==> src/rtl/pupil_centroid_if.sv <==
// Pixel-stream inputs and centroid result outputs of pupil_centroid, bundled as one interface.
// The master modport drives the pixel stream; the slave modport is the centroid block.
interface pupil_centroid_if #(
    parameter int unsigned CW    = 13,
    parameter int unsigned CNT_W = 21
) ();
    logic             iFVAL;
    logic             iDVAL;
    logic [9:0]       iDATA;
    logic [CW-1:0]    iH_Cont;
    logic [CW-1:0]    iV_Cont;
    logic [9:0]       iThreshold;
    logic [CW-1:0]    oCenter_X;
    logic [CW-1:0]    oCenter_Y;
    logic [CNT_W-1:0] oPixCount;
    logic             oFound;
    logic             oValid;
    logic             oBusy;
    logic             oOverrun;

    modport master (
        output iFVAL, iDVAL, iDATA, iH_Cont, iV_Cont, iThreshold,
        input  oCenter_X, oCenter_Y, oPixCount, oFound, oValid, oBusy, oOverrun
    );

    modport slave (
        input  iFVAL, iDVAL, iDATA, iH_Cont, iV_Cont, iThreshold,
        output oCenter_X, oCenter_Y, oPixCount, oFound, oValid, oBusy, oOverrun
    );
endinterface

==> src/rtl/pupil_centroid.sv <==
// Dark-pupil centroid: per-frame dark-pixel count and X/Y sums, then a serial restoring divide.
// Optional search window restricting dark pixels is enabled by defining PUPIL_ROI_EN.
module pupil_centroid #(
    parameter int unsigned CW      = 13,
    parameter int unsigned CNT_W   = 21,
    parameter int unsigned SUM_W   = 34,
    parameter int unsigned MIN_PIX = 16,
    parameter int unsigned ROI_X0  = 256,
    parameter int unsigned ROI_X1  = 1279,
    parameter int unsigned ROI_Y0  = 0,
    parameter int unsigned ROI_Y1  = 959
) (
    input logic             iCLK,
    input logic             iRST,
    pupil_centroid_if.slave bus
);
    localparam int unsigned BW = $clog2(SUM_W);

    typedef enum logic [1:0] {StIdle, StDivX, StDivY, StDone} state_e;

    state_e           state_q, state_d;
    logic             fval_q;
    logic [9:0]       thr_q;
    logic [CNT_W-1:0] cnt_q;
    logic [SUM_W-1:0] sumx_q, sumy_q;
    logic [CNT_W-1:0] div_q;
    logic [CNT_W-1:0] rem_q;
    logic [SUM_W-1:0] dvd_q;
    logic [SUM_W-1:0] sumy_snap_q;
    logic [BW-1:0]    bit_q;
    logic             found_n_q;
    logic [CW-1:0]    qx_q;
    logic [CW-1:0]    cx_q, cy_q;
    logic [CNT_W-1:0] pix_q;
    logic             found_q, valid_q, overrun_q;

    logic             frame_start, frame_end, in_roi, dark, snap, enough, last;
    logic             busy, do_step, done;
    logic [CNT_W:0]   rem_sh;
    logic             ge;
    logic [CNT_W-1:0] rem_nx;
    logic [SUM_W-1:0] quo_nx;

    assign frame_start = ~fval_q & bus.iFVAL;
    assign frame_end   = fval_q & ~bus.iFVAL;

`ifdef PUPIL_ROI_EN
    assign in_roi = (bus.iH_Cont >= CW'(ROI_X0)) && (bus.iH_Cont <= CW'(ROI_X1)) &&
                    (bus.iV_Cont >= CW'(ROI_Y0)) && (bus.iV_Cont <= CW'(ROI_Y1));
`else
    assign in_roi = 1'b1;
`endif

    assign dark   = bus.iFVAL & bus.iDVAL & (bus.iDATA <= thr_q) & in_roi;
    assign snap   = frame_end & (state_q == StIdle);
    assign enough = cnt_q >= CNT_W'(MIN_PIX);
    assign last   = bit_q == BW'(SUM_W - 1);

    // Restoring divide step: dividend MSB shifts into the remainder, quotient bit into the LSB.
    assign rem_sh = {rem_q, dvd_q[SUM_W-1]};
    assign ge     = rem_sh >= {1'b0, div_q};
    assign rem_nx = ge ? CNT_W'(rem_sh - {1'b0, div_q}) : rem_sh[CNT_W-1:0];
    assign quo_nx = {dvd_q[SUM_W-2:0], ge};

    always_ff @(posedge iCLK) begin
        if (iRST) begin
            fval_q <= 1'b0;
            thr_q  <= '0;
            cnt_q  <= '0;
            sumx_q <= '0;
            sumy_q <= '0;
        end else begin
            fval_q <= bus.iFVAL;
            if (frame_start) begin
                thr_q  <= bus.iThreshold;
                cnt_q  <= dark ? CNT_W'(1) : '0;
                sumx_q <= dark ? SUM_W'(bus.iH_Cont) : '0;
                sumy_q <= dark ? SUM_W'(bus.iV_Cont) : '0;
            end else if (dark) begin
                if (cnt_q != '1) cnt_q <= cnt_q + CNT_W'(1);
                sumx_q <= sumx_q + SUM_W'(bus.iH_Cont);
                sumy_q <= sumy_q + SUM_W'(bus.iV_Cont);
            end
        end
    end

    always_ff @(posedge iCLK) begin
        if (iRST) state_q <= StIdle;
        else      state_q <= state_d;
    end

    always_comb begin
        state_d = state_q;
        unique case (state_q)
            StIdle:  if (snap) state_d = enough ? StDivX : StDone;
            StDivX:  if (last) state_d = StDivY;
            StDivY:  if (last) state_d = StDone;
            StDone:  state_d = StIdle;
            default: state_d = StIdle;
        endcase
    end

    always_comb begin
        busy    = 1'b1;
        do_step = 1'b0;
        done    = 1'b0;
        unique case (state_q)
            StIdle:         busy    = 1'b0;
            StDivX, StDivY: do_step = 1'b1;
            StDone:         done    = 1'b1;
            default:        busy    = 1'b0;
        endcase
    end

    always_ff @(posedge iCLK) begin
        if (iRST) begin
            div_q       <= '0;
            rem_q       <= '0;
            dvd_q       <= '0;
            sumy_snap_q <= '0;
            bit_q       <= '0;
            found_n_q   <= 1'b0;
            qx_q        <= '0;
        end else if (snap) begin
            div_q       <= cnt_q;
            rem_q       <= '0;
            dvd_q       <= sumx_q;
            sumy_snap_q <= sumy_q;
            bit_q       <= '0;
            found_n_q   <= enough;
        end else if (do_step) begin
            if (last) begin
                bit_q <= '0;
                rem_q <= '0;
                // X quotient is parked so the same shift register can divide Y next.
                if (state_q == StDivX) begin
                    qx_q  <= quo_nx[CW-1:0];
                    dvd_q <= sumy_snap_q;
                end else begin
                    dvd_q <= quo_nx;
                end
            end else begin
                bit_q <= bit_q + BW'(1);
                rem_q <= rem_nx;
                dvd_q <= quo_nx;
            end
        end
    end

    always_ff @(posedge iCLK) begin
        if (iRST) begin
            cx_q      <= '0;
            cy_q      <= '0;
            pix_q     <= '0;
            found_q   <= 1'b0;
            valid_q   <= 1'b0;
            overrun_q <= 1'b0;
        end else begin
            valid_q   <= done;
            overrun_q <= frame_end & busy;
            if (done) begin
                pix_q   <= div_q;
                found_q <= found_n_q;
                if (found_n_q) begin
                    cx_q <= qx_q;
                    cy_q <= dvd_q[CW-1:0];
                end
            end
        end
    end

    assign bus.oCenter_X = cx_q;
    assign bus.oCenter_Y = cy_q;
    assign bus.oPixCount = pix_q;
    assign bus.oFound    = found_q;
    assign bus.oValid    = valid_q;
    assign bus.oBusy     = busy;
    assign bus.oOverrun  = overrun_q;
endmodule
==> src/flat_wrapper.sv <==
// flat-port wrapper written by rule: the top's interface ports become plain ports
module pupil_centroid_flat 
#(
    parameter int unsigned CW      = 13,
    parameter int unsigned CNT_W   = 21,
    parameter int unsigned SUM_W   = 34,
    parameter int unsigned MIN_PIX = 16,
    parameter int unsigned ROI_X0  = 256,
    parameter int unsigned ROI_X1  = 1279,
    parameter int unsigned ROI_Y0  = 0,
    parameter int unsigned ROI_Y1  = 959
)
  (iCLK, iRST, bus_iFVAL, bus_iDVAL, bus_iDATA, bus_iH_Cont, bus_iV_Cont, bus_iThreshold, bus_oCenter_X, bus_oCenter_Y, bus_oPixCount, bus_oFound, bus_oValid, bus_oBusy, bus_oOverrun);
  pupil_centroid_if #(.CW(CW), .CNT_W(CNT_W)) bus_i ();
  input logic iCLK;
  input logic iRST;
  input wire logic [$bits(bus_i.iFVAL)-1:0] bus_iFVAL;
  input wire logic [$bits(bus_i.iDVAL)-1:0] bus_iDVAL;
  input wire logic [$bits(bus_i.iDATA)-1:0] bus_iDATA;
  input wire logic [$bits(bus_i.iH_Cont)-1:0] bus_iH_Cont;
  input wire logic [$bits(bus_i.iV_Cont)-1:0] bus_iV_Cont;
  input wire logic [$bits(bus_i.iThreshold)-1:0] bus_iThreshold;
  output wire logic [$bits(bus_i.oCenter_X)-1:0] bus_oCenter_X;
  output wire logic [$bits(bus_i.oCenter_Y)-1:0] bus_oCenter_Y;
  output wire logic [$bits(bus_i.oPixCount)-1:0] bus_oPixCount;
  output wire logic [$bits(bus_i.oFound)-1:0] bus_oFound;
  output wire logic [$bits(bus_i.oValid)-1:0] bus_oValid;
  output wire logic [$bits(bus_i.oBusy)-1:0] bus_oBusy;
  output wire logic [$bits(bus_i.oOverrun)-1:0] bus_oOverrun;
  assign bus_i.iFVAL = bus_iFVAL;
  assign bus_i.iDVAL = bus_iDVAL;
  assign bus_i.iDATA = bus_iDATA;
  assign bus_i.iH_Cont = bus_iH_Cont;
  assign bus_i.iV_Cont = bus_iV_Cont;
  assign bus_i.iThreshold = bus_iThreshold;
  assign bus_oCenter_X = bus_i.oCenter_X;
  assign bus_oCenter_Y = bus_i.oCenter_Y;
  assign bus_oPixCount = bus_i.oPixCount;
  assign bus_oFound = bus_i.oFound;
  assign bus_oValid = bus_i.oValid;
  assign bus_oBusy = bus_i.oBusy;
  assign bus_oOverrun = bus_i.oOverrun;
  pupil_centroid #(.CW(CW), .CNT_W(CNT_W), .SUM_W(SUM_W), .MIN_PIX(MIN_PIX), .ROI_X0(ROI_X0), .ROI_X1(ROI_X1), .ROI_Y0(ROI_Y0), .ROI_Y1(ROI_Y1)) u_core (.iCLK(iCLK), .iRST(iRST), .bus(bus_i));
endmodule
==> config.mk <==
export PLATFORM = asap7
export DESIGN_NAME = pupil_centroid_flat
export DESIGN_NICKNAME = d
export VERILOG_FILES = /design/src/rtl/pupil_centroid_if.sv /design/src/rtl/pupil_centroid.sv /design/src/flat_wrapper.sv
export SDC_FILE = /design/constraint.sdc
export NUM_CORES = 1
export LEC_CHECK = 0
export BUFFER_PORTS_ARGS = -buffer_cell BUFx2_ASAP7_75t_R
export CORE_AREA = 1 1 22.5 22.7
export CORNER = BC
export CTS_CLUSTER_DIAMETER = 50
export DETAILED_ROUTE_END_ITERATION = 8
export DIE_AREA = 0 0 23.5 23.7
export GPL_TIMING_DRIVEN = 1
export MAX_ROUTING_LAYER = M5
export PLACE_DENSITY = 0.69
export SYNTH_ARGS = -nofsm -noshare
export SYNTH_HDL_FRONTEND = slang
export SYNTH_SLANG_ARGS = --single-unit
==> constraint.sdc <==
# times in ps, capacitances in fF
create_clock -name iCLK -period 410 [get_ports iCLK]
set_input_delay 102.5 -clock iCLK [delete_from_list [all_inputs] [get_ports iCLK]]
set_output_delay 102.5 -clock iCLK [all_outputs]
set_load 2 [all_outputs]
---- Yosys cells after proc, flatten, opt, wreduce, memory -nomap -nowiden ----
Cells that the tools add are included.
word-level totals
  bits in registers ....................... 282
  bits in latches ......................... 0
  RAM bits ................................ 0
  ROM bits ................................ 0
  input bits .............................. 50
  output and inout port bits .............. 51
  logic and storage cells ................. 79
  memories ................................ 0
operators by class
  add/sub/neg operators ................... 5
  multipliers ............................. 0
  divide/modulo/power cells ............... 0
  $lt $le $gt $ge ......................... 3
  eq/ne operators ......................... 8
  shift-type cells ........................ 0
  mux-type cells .......................... 25
  bitwise gates (word level) .............. 9
  reduce and logical (&&, ||, !) cells .... 10
operators by type and width
  cell                                                                                  count
  34-bit two-way mux                                                                    8
  21-bit two-way mux                                                                    5
  34-bit by 13-bit adder with 34-bit output                                             2
  13-bit two-way mux                                                                    2
  22-bit by 21-bit greater-or-equal comparator with 1-bit output                        1
  21-bit by 1-bit adder with 21-bit output, second input constant                       1
  21-bit by 5-bit greater-or-equal comparator with 1-bit output, second input constant  1
  21-bit != test, second input constant                                                 1
  21-bit subtractor                                                                     1
  10-bit less-or-equal comparator                                                       1
  2-bit two-way mux                                                                     4
  2-bit one-hot mux with 4 select lines                                                 1
  6-bit by 1-bit adder with 6-bit output, second input constant                         1
  1-bit bitwise AND                                                                     6
  6-bit == test, second input constant                                                  1
  6-bit two-way mux                                                                     1
  2-bit by 1-bit != test with 1-bit output, second input constant                       3
  2-bit nonzero test                                                                    3
  2-bit == test, second input constant                                                  2
  1-bit two-way mux                                                                     4
  2-bit AND reduction                                                                   2
  4-bit AND reduction                                                                   1
  2-bit OR reduction                                                                    2
  1-bit NOT                                                                             3
  other kinds (3)                                                                       3

---- Logic depth before layout (Yosys ltp) ----
Gate-level depths: netlist of the first run.
  depth after elaboration ................. 5
  gate-level depth with buffers ........... 14
  mapped depth without buffers ............ 13

---- Worst setup path after synthesis of the first run ----
Ideal clock, no wire load.
  path type ............................... input to register
  from .................................... in bus_iDATA[9]
  to ...................................... reg u_core.sumx_q[31]
  setup time .............................. 15.1 ps
  data arrival time ....................... 360.0 ps
  required time ........................... 394.9 ps
  slack ................................... 34.9 ps
  cell stages on the path ................. 11
  path buffers ............................ 1
  cell sequence ........................... XOR2x2 -> OA211x2 -> AND5x1 -> OA211x2 -> OR3x1 -> AOI21x1 -> AND2x2 -> AND4x1 -> BUFx3 -> AND3x1 -> OA21x2
on the way
  word-level cells in the longest chain between the ends .. 3
ends and longest elaborated chain
  item                                 line                  text
  start: declaration                   flat_wrapper.sv:19    input wire logic [$bits(bus_i.iDATA)-1:0] bus_iDATA;
  10-bit less-or-equal comparator      pupil_centroid.sv:54  assign dark = bus.iFVAL & bus.iDVAL & (bus.iDATA <= thr_q) & in_roi;
  1-bit bitwise AND                    pupil_centroid.sv:54
  2-bit nonzero test (no source line)  -
  end signal: assignment               pupil_centroid.sv:77  sumx_q <= dark ? SUM_W'(bus.iH_Cont) : '0;
  end signal: assignment               pupil_centroid.sv:81  sumx_q <= sumx_q + SUM_W'(bus.iH_Cont);
  end: declaration                     pupil_centroid.sv:25  logic [SUM_W-1:0] sumx_q, sumy_q;
No other way between the ends.
A chain may end at the register's enable or synchronous reset.

---- Worst setup path after layout of the first run ----
  from .................................... reg u_core.div_q[0]
  to ...................................... reg u_core.rem_q[19]
on the way
  word-level cells in the longest chain between the ends .. 3
  elaborated cells on any way between the ends .. 4
  those cells by class .................... add/sub (1); order compare (1); mux (2)
ends and longest elaborated chain
  item                                                                                                        line                                        text
  start: declaration                                                                                          pupil_centroid.sv:26                        logic [CNT_W-1:0] div_q;
  start signal: assignment                                                                                    pupil_centroid.sv:125                       div_q <= cnt_q;
  21-bit subtractor / 22-bit by 21-bit greater-or-equal comparator with 1-bit output (equally long branches)  pupil_centroid.sv:62, pupil_centroid.sv:61
  21-bit two-way mux (*)                                                                                      pupil_centroid.sv:62                        assign rem_nx = ge ? CNT_W'(rem_sh - {1'b0, div_q}) : rem_sh[CNT_W-1:0];
  21-bit two-way mux (*)                                                                                      pupil_centroid.sv:132                       if (last) begin
  end signal: assignment                                                                                      pupil_centroid.sv:144                       rem_q <= rem_nx;
  end: declaration                                                                                            pupil_centroid.sv:27                        logic [CNT_W-1:0] rem_q;
Every way passes the cells marked *; elsewhere a longest branch is shown, timed or not.

==> results of run 1 <==
cell type report:
cell class / count / area (sq um)
flip-flops and latches: 282 / 82.2
clock buffers: 25 / 6.58
well taps: 160 / 4.67
inverters: 224 / 9.81
multi-input cells: 1177 / 131
clock inverters: 4 / 0.700
repair buffers: 120 / 9.10
fillers: 2329 / 219
metal layers:
layer | wire length (um) | GRT usage | share of wire | up-vias
M1 | - | - | - | 6322
M3 | 2130 | 0.188 | 0.45 | 908
M6 | 0 | - | 0 | 0
M2 | 2060 | 0.263 | 0.44 | 9015
M7 | 0 | - | 0 | -
M5 | 51 | 0.0110 | 0.011 | 0
M4 | 461 | 0.0228 | 0.098 | 60
cell families (layout without fill, tap and decap cells):
logic type | count (synthesis) | after routing | share of synthesized area
compound gates | 494 | 494 | 0.257
fa+ha+maj | 35 | 35 | 0.0208
buf+inv | 340 | 373 | 0.0789
flops | 282 | 282 | 0.355
simple gates | 536 | 536 | 0.211
xor+xnor | 112 | 112 | 0.0775
sequential cells by signal (all words and copies together), names as in the netlist, 13 cells and up:
name,cells
u_core.sumy_snap_q,34
u_core.bus.oCenter_X,13
u_core.bus.oCenter_Y,13
u_core.div_q,21
u_core.rem_q,21
u_core.sumy_q,34
u_core.cnt_q,21
u_core.qx_q,13
u_core.sumx_q,34
u_core.bus.oPixCount,21
u_core.dvd_q,34
cell usage in the layout (no fill, tap or decap), drive strengths merged:
cell / Yosys / routed
AO32: 24 / 24
OA31: 2 / 2
OR2: 40 / 40
FA: 3 / 3
AND4: 15 / 15
AO211: 2 / 2
NAND3: 7 / 7
AOI221: 2 / 2
XNOR2: 93 / 93
NOR2: 25 / 25
DFFHQN: 282 / 282
OA222: 1 / 1
AND3: 77 / 77
AOI211: 22 / 22
AO21: 66 / 66
AO221: 52 / 52
NAND2: 164 / 164
OA21: 29 / 29
INV: 224 / 227
BUF: 116 / 145
OR5: 7 / 7
AOI22: 1 / 1
MAJ: 32 / 32
AND2: 101 / 101
NOR3: 5 / 5
OR3: 69 / 69
AND5: 5 / 5
AOI21: 32 / 32
OA22: 1 / 1
AO31: 5 / 5
CKINVDC: 0 / 1
XOR2: 19 / 19
OA211: 221 / 221
OR4: 21 / 21
AO22: 12 / 12
OAI21: 22 / 22
metrics by stage:
step                      total power, mW  cell area, sq um  instances  setup WS, ps
after floorplan                      3.09               232       1799          34.9
after global placement               3.23               237       1963          17.3
after detailed placement             3.24               237       1963          16.5
after CTS                            4.07               244       1992          58.0
after global routing                 4.18               244       1992          45.0
final                                4.06               244       1992          56.1
power breakdown:
group	internal (mW)	switching, mW
registers	1.21	0.0883
clock network	0.458	0.394
logic	1.06	0.856
total	2.73	1.34
worst min path at each step:
stage / start / end / slack (ps)
3_3_place_gp: u_core.dvd_q[30] / u_core.dvd_q[30] / 40
2_1_floorplan: u_core.dvd_q[13] / u_core.dvd_q[13] / 39
4_1_cts: u_core.dvd_q[28] / u_core.dvd_q[28] / 40
3_5_place_dp: u_core.dvd_q[16] / u_core.dvd_q[16] / 40
6_report: u_core.dvd_q[28] / u_core.dvd_q[28] / 40
5_1_grt: u_core.dvd_q[20] / u_core.dvd_q[20] / 42
==> run_results.csv, run 1 <==
group,metric,value,unit
outcome,status,"finished clean",
floorplanning,initial_core_util,0.500,
clock_tree,tritoncts,"done",
floorplanning,die_w,23.5,um
yosys,synth_commonest_cells,"282 x DFFHQNx1, 224 x INVx1, 221 x OA211x2, 164 x NAND2x1, 114 x BUFx2",
sta,max_slew_margin,0.468,
global_route,grt_use_total,0.129,
yosys,synthMostInstantiatedCell,"DFFHQNx1",
yosys,yosys_warnings,1,
worst_setup_path,worst_r2r_path_depth,13,
yosys,syn-instance-count,1799,
min_path,worstHoldPathCells,1,
worst_setup_path,critPathCapture,"u_core.rem_q[19]",
global_route,grt_remaining_overflow,0,
clock_tree,clockRootBuffer,"BUFx8",
sta,fin_skew,8.47,ps
floorplanning,core_region_area,463,sq um
final_layout,antenna_cells_inserted,0,
global_route,grt_pass1_vias,14400,
worst_setup_path,critical_path.cell_chain,"INVx1 > NAND2x1 > FAx1 > NOR2x1 > MAJx2 > OA21x2 > OA21x2 > OA21x2 > AO211x2 > AND2x2 > AND2x2 > XNOR2x2 > AO32x1",
yosys,synth_seq_area_share,0.355,
final_layout,finish.net_count,1875,
worst_setup_path,crit_start,"u_core.div_q[0]",
worst_setup_path,rrSetupSlack,56,ps
yosys,post-synth-top-area-fraction,0.355,
global_route,pin_count_of_the_biggest_net_entering_global_routing,95,
worst_setup_path,cp_data_required_time,470,ps
yosys,synthesis.area,232,sq um
global_route,grt_first_pass_wirelength,7420,um
route,totalWireLength,4700,um
route,ant_nets,0,
sta,number_of_hold_violations_in_the_final_report,0,
sta,finalSetupViolations,0,
worst_setup_path,timing.critical_path.buf_inv,1,
worst_setup_path,crit_fanout,15,
worst_setup_path,r2r_start,"u_core.div_q[0]",
placed_design,io_buffer_count,100,
yosys,synthesis.nets,1852,
sta,rsz0062_at_grt,"false",
route,initialDrtViolationCount,495,
worst_setup_path,critical_path_class,"flop to flop",
route,detail_route.first_pass.iterations,5,
yosys,postSynthAreaPerCell,0.129,sq um
worst_setup_path,start_kind,"flop",
floorplanning,dieHeight,23.7,um
sta,post-route-period-util,0.863,
sta,timing.final.crit_period,354,ps
floorplanning,placement_rows,80,
clock_tree,cts-hold-fix-buffers,0,
sta,tns,0,ps
final_layout,areaGrowthSynthToFinish,5.48,%
sta,hold-worst-slack,40.0,ps
route,route.vias.total,16300,
yosys,count_of_cell_types_in_the_netlist,39,
worst_setup_path,arrival,414,ps
sta,worst_pin_slew,170,ps
pwr,irDropWorstVdd,9350,uV
pwr,static-leakage-power,165,nW
clock_tree,clock_tree.buffer_depth,3,
min_path,hold_path_class,"flop to flop",
worst_setup_path,slowest_delay,46,ps
yosys,ys.flop_type,"DFFHQNx1",
clock_tree,cts_htree_levels,1,
route,post_drt_wl_per_cell,2.36,um
worst_setup_path,r2r_end,"u_core.rem_q[19]",
final_layout,final_standard_cell_utilization_of_the_core,0.528,
clock_tree,setup_bufs_post_cts,0,
clock_tree,cts_inserted_buffers,17,
placed_design,gp_congestion,0.616,
worst_setup_path,critical_path.top_delay_family,"compound AO/OA/AOI/OAI gates",
clock_tree,clock-sinks,282,
clock_tree,cts_repair_resize_count,0,
yosys,synth.largest_area_cell,"DFFHQNx1",
worst_setup_path,critPathCaptureType,"flop",
route,detail_route.vias_per_cell,8.19,
floorplanning,fp.dieArea,557,sq um
yosys,ys_async_sr_fraction,0,
worst_setup_path,slowest_stage,"DFFHQNx1",
yosys,synth_top_cells_by_area,"DFFHQNx1 36%, OA211x2 11%, XNOR2x2 6.4%",
floorplanning,ioPinCount,101,
final_layout,drive_gt1_frac,0.383,
route,drc,0,
run,max_cap_viol_count,0,
clock_tree,worstSkewPairLatency,70,ps
worst_setup_path,critPathMostFrequentCell,"OA21x2",
clock_tree,clk_pin_slew_worst_paths,14,ps
sta,final_max_slew_violation_count,0,
worst_setup_path,critical_path_cell_count,13,
sta,max_clock_freq,2830,MHz
yosys,ys_seq_elements,282,
placed_design,dp_hpwl,3340,um
pwr,power_per_cell_area,16600,nW/um^2
No activity file was read; power rests on OpenSTA's default activity.
==> run 2, diff against run 1 <==
Settings changed: PLACE_DENSITY 0.69 to default, PLACE_DENSITY_LB_ADDON from default to 0.2.
==> run 2 against run 1 <==
Effect of this change:
- non-clock buffer count rose by 1
- combinational power barely moved
- largest cell class unchanged
- clock skew fell by 2.5 ps
- sequential power about the same
- worst hold slack gained 0.074 ps
- clock power decreased by 3.5%
- register-to-register slack about the same
- critical endpoint unchanged
- cell count about the same
- sequential cell count is the same
==> run_results.csv, run 2 (same netlist as run 1, synthesis figures left out) <==
group,metric,value,unit
outcome,status,"finished clean",
floorplanning,fp.dieArea,557,sq um
worst_setup_path,arrival,408,ps
clock_tree,cts_inserted_buffers,17,
worst_setup_path,critPathMostFrequentCell,"OA21x2",
pwr,total_power,4.04,mW
clock_tree,tritoncts,"done",
worst_setup_path,slowest_stage,"DFFHQNx1",
worst_setup_path,critPathCaptureType,"flop",
sta,worst_pin_slew,147,ps
floorplanning,ioPinCount,101,
final_layout,areaGrowthSynthToFinish,5.33,%
worst_setup_path,timing.critical_path.buf_inv,1,
final_layout,finish.net_count,1876,
route,detail_route.vias_per_cell,8.12,
sta,rsz0062_at_grt,"false",
clock_tree,clock_tree.buffer_depth,3,
sta,final_max_slew_violation_count,0,
route,post_drt_wl_per_cell,2.39,um
route,ant_nets,0,
worst_setup_path,cp_data_required_time,465,ps
worst_setup_path,critical_path.cell_chain,"INVx1 > NAND2x1 > FAx1 > NOR2x1 > MAJx2 > OA21x2 > OA21x2 > OA21x2 > AO211x2 > AND2x2 > AND2x2 > XNOR2x2 > AO32x1",
floorplanning,initial_core_util,0.500,
final_layout,drive_gt1_frac,0.383,
worst_setup_path,critical_path_class,"flop to flop",
placed_design,dp_hpwl,3390,um
clock_tree,clk_pin_slew_worst_paths,14,ps
final_layout,antenna_cells_inserted,0,
worst_setup_path,start_kind,"flop",
sta,tns,0,ps
floorplanning,dieHeight,23.7,um
final_layout,layout.cells.most_common,"DFFHQNx1",
min_path,hold_path_class,"flop to flop",
placed_design,io_buffer_count,100,
pwr,irDropWorstVdd,6910,uV
floorplanning,placement_rows,80,
sta,max_clock_freq,2840,MHz
clock_tree,setup_bufs_post_cts,0,
clock_tree,clock-sinks,282,
sta,timing.final.crit_period,353,ps
worst_setup_path,critical_path.top_delay_family,"compound AO/OA/AOI/OAI gates",
sta,post-route-period-util,0.860,
sta,number_of_hold_violations_in_the_final_report,0,
pwr,static-leakage-power,165,nW
global_route,grt_use_total,0.130,
route,initialDrtViolationCount,473,
global_route,grt_first_pass_wirelength,7440,um
clock_tree,clockRootBuffer,"BUFx8",
route,totalWireLength,4770,um
global_route,grt_remaining_overflow,0,
sta,fin_skew,5.99,ps
clock_tree,worstSkewPairLatency,67,ps
route,drc,0,
pwr,power_per_cell_area,16600,nW/um^2
final_layout,layout_common_cells,"282 x DFFHQNx1, 223 x INVx1, 221 x OA211x2",
clock_tree,cts_htree_levels,1,
sta,finalSetupViolations,0,
floorplanning,core_region_area,463,sq um
global_route,pin_count_of_the_biggest_net_entering_global_routing,122,
run,max_cap_viol_count,0,
global_route,grt_pass1_vias,14300,
worst_setup_path,crit_fanout,16,
worst_setup_path,slowest_delay,44,ps
min_path,worstHoldPathCells,1,
placed_design,gp_congestion,0.620,
route,detail_route.first_pass.iterations,4,
clock_tree,cts_repair_resize_count,0,
sta,max_slew_margin,0.541,
worst_setup_path,critical_path_cell_count,13,
floorplanning,die_w,23.5,um
route,route.vias.total,16200,
worst_setup_path,worst_r2r_path_depth,13,
clock_tree,cts-hold-fix-buffers,0,
## run 2: power breakdown
group          switching (mW)  internal [mW]
sequential             0.0878           1.21
clock                   0.377          0.446
combinational           0.863           1.06
total                    1.33           2.71
## run 2: stage by stage
stage                     cell area (sq um)  cells  setup slack, ps  hold slack (ps)  utilization
after floorplan                         232   1799             34.9             38.6            -
after global placement                  237   1964             21.2             39.6        0.512
after detailed placement                237   1964             19.6             39.5        0.512
after CTS                               244   1993             61.2             40.4        0.527
after global routing                    244   1993             47.4             42.0        0.527
final                                   244   1993             57.5             40.0        0.527
## run 2: final cells by class
class | count | area [sq um]
Clock buffer | 27 | 6.60
Clock inverter | 2 | 0.190
Fill cell | 2355 | 219
Inverter | 224 | 9.81
Multi-Input combinational cell | 1177 | 131
Sequential cell | 282 | 82.2
Tap cell | 160 | 4.67
Timing Repair Buffer | 121 | 9.24
## run 2: worst paths after layout
path	slack [ps]	to	startpoint
max	57	u_core.rem_q[19]	u_core.div_q[0]
min	40	u_core.dvd_q[14]	u_core.dvd_q[14]
max reg2reg	57	u_core.rem_q[19]	u_core.div_q[0]
min reg2reg	40	u_core.dvd_q[14]	u_core.dvd_q[14]
## run 2: layer usage
layer / GRT usage / vias up / routed length [um]
M7: - / - / 0
M1: - / 6324 / -
M6: - / 0 / 0
M3: 0.186 / 881 / 2130
M2: 0.270 / 8935 / 2120
M5: 0.0138 / 0 / 68
M4: 0.0200 / 53 / 459
==> run 3, diff against run 2 <==
Settings changed: CORE_AREA 1 1 22.5 22.7 to 1 1 25.2 25.4, DIE_AREA 0 0 23.5 23.7 to 0 0 26.2 26.4.
==> run 3 against run 2 <==
Effect of this change:
- clock skew is 3.3 ps higher
- highest routed layer unchanged
- count of clock-buffer cells in the layout is 6 lower
- first-iteration DRC count is 6.3% lower
- largest power group unchanged
==> run_results.csv, run 3 (same netlist as run 1, synthesis figures left out) <==
group,metric,value,unit
floorplanning,core_region_area,587,sq um
worst_setup_path,arrival,417,ps
sta,worst_pin_slew,170,ps
route,detail_route.vias_per_cell,8.06,
floorplanning,fp.dieArea,692,sq um
clock_tree,cts-hold-fix-buffers,0,
route,m3_wirelength,2250,um
final_layout,antenna_cells_inserted,0,
pwr,irDropWorstVdd,7300,uV
route,detail_route.wirelength.m2,2310,um
sta,rsz0062_at_grt,"false",
pwr,power_per_cell_area,16400,nW/um^2
global_route,grt_use_total,0.110,
sta,number_of_hold_violations_in_the_final_report,0,
clock_tree,clock-sinks,282,
min_path,hold_path_class,"flop to flop",
sta,fin_skew,9.27,ps
sta,max_slew_margin,0.468,
clock_tree,setup_bufs_post_cts,0,
route,initialDrtViolationCount,443,
outcome,status,"finished clean",
final_layout,drive_gt1_frac,0.382,
sta,tns,0,ps
final_layout,layout_common_cells,"282 x DFFHQNx1, 223 x INVx1, 221 x OA211x2",
clock_tree,clk_pin_slew_worst_paths,18,ps
floorplanning,initial_core_util,0.395,
sta,final_max_slew_violation_count,0,
placed_design,gp_congestion,0.608,
pwr,total_power,4.01,mW
global_route,pin_count_of_the_biggest_net_entering_global_routing,151,
clock_tree,clockRootBuffer,"BUFx8",
global_route,grt_first_pass_wirelength,7700,um
worst_setup_path,crit_fanout,12,
pwr,power_frac_clock,0.198,
run,max_cap_viol_count,0,
pwr,netSwitchingFraction,0.333,
clock_tree,cts_htree_levels,1,
worst_setup_path,cp_data_required_time,473,ps
pwr,static-leakage-power,164,nW
sta,timing.final.crit_period,354,ps
worst_setup_path,rrSetupSlack,56,ps
floorplanning,dieHeight,26.4,um
clock_tree,tritoncts,"done",
global_route,grt_remaining_overflow,0,
pwr,power.share.sequential,0.324,
placed_design,dp_hpwl,3540,um
route,route.vias.total,16200,
final_layout,areaGrowthSynthToFinish,5.41,%
clock_tree,cts_repair_resize_count,0,
floorplanning,ioPinCount,101,
route,ant_nets,0,
route,dr_wl_m4,373,um
sta,post-route-period-util,0.863,
worst_setup_path,critical_path_class,"flop to flop",
route,detail_route.first_pass.iterations,4,
worst_setup_path,start_kind,"flop",
pwr,total_switching_power,1.34,mW
clock_tree,clock_tree.buffer_depth,3,
pwr,power.share.combinational,0.478,
global_route,grt_pass1_vias,14100,
final_layout,finish.net_count,1874,
sta,max_clock_freq,2820,MHz
final_layout,layout.cells.most_common,"DFFHQNx1",
placed_design,io_buffer_count,100,
route,totalWireLength,5010,um
floorplanning,placement_rows,90,
route,post_drt_wl_per_cell,2.50,um
route,drc,0,
sta,finalSetupViolations,0,
pwr,cell_internal_pwr,2.67,mW
clock_tree,cts_inserted_buffers,17,
floorplanning,die_w,26.2,um
worst_setup_path,critPathCaptureType,"flop",
clock_tree,worstSkewPairLatency,69,ps
==> run 3: path summary, 6_finish.rpt <==
| path | start | to | depth (start not counted) |
|---|---|---|---|
| worst min register to register | u_core.dvd_q[30] | u_core.dvd_q[30] | 1 |
| worst max-delay path | u_core.cnt_q[0] | u_core.cnt_q[15] | 9 |
| worst min-delay path | u_core.dvd_q[30] | u_core.dvd_q[30] | 1 |
| worst max register to register | u_core.cnt_q[0] | u_core.cnt_q[15] | 9 |
==> run 3: power by group through the flow <==
stage                     clock network [mW]  registers, mW  logic [mW]
after floorplan                            0           1.32        1.77
after global placement                     0           1.33        1.91
after CTS                              0.807           1.30        1.91
final                                  0.795           1.30        1.91
after global routing                   0.836           1.30        1.99
after detailed placement                   0           1.33        1.91
==> run 3: cell type report <==
| class | instances | area [sq um] |
|---|---|---|
| clock buffer | 21 | 5.76 |
| clock inverter | 6 | 0.802 |
| multi-input combinational | 1177 | 131 |
| tap | 180 | 5.25 |
| fill | 2900 | 342 |
| inverter | 224 | 9.81 |
| timing repair buffer | 119 | 9.07 |
| sequential | 282 | 82.2 |
==> run 3: critical path, stage by stage (launching register included) <==
cell and delay (ps):
DFFHQNx1 52, OR3x2 38, OR4x1 37, OR5x1 49
OR3x1 29, OR4x1 37, NOR2x2 15, OR3x1 41
NOR3x1 23, OA21x2 21
==> run 3: per-stage QoR <==
step | hold slack, ps | utilization | cell area, sq um | instances | setup slack [ps]
finish | 40.1 | 0.416 | 244 | 2009 | 56.0
global route | 41.7 | 0.416 | 244 | 2009 | 48.5
CTS | 40.5 | 0.416 | 244 | 2009 | 60.4
detailed placement | 39.6 | 0.405 | 238 | 1982 | 18.7
global placement | 39.6 | 0.405 | 238 | 1982 | 22.3
floorplan | 38.6 | - | 232 | 1799 | 34.9
==> run 3: layer usage <==
layer / vias to the layer above / share of wire / track usage
M7: - / 0 / -
M6: 0 / 0 / -
M5: 0 / 0.015 / 0.0117
M4: 65 / 0.074 / 0.0141
M3: 785 / 0.45 / 0.158
M2: 9026 / 0.46 / 0.231
M1: 6318 / - / -
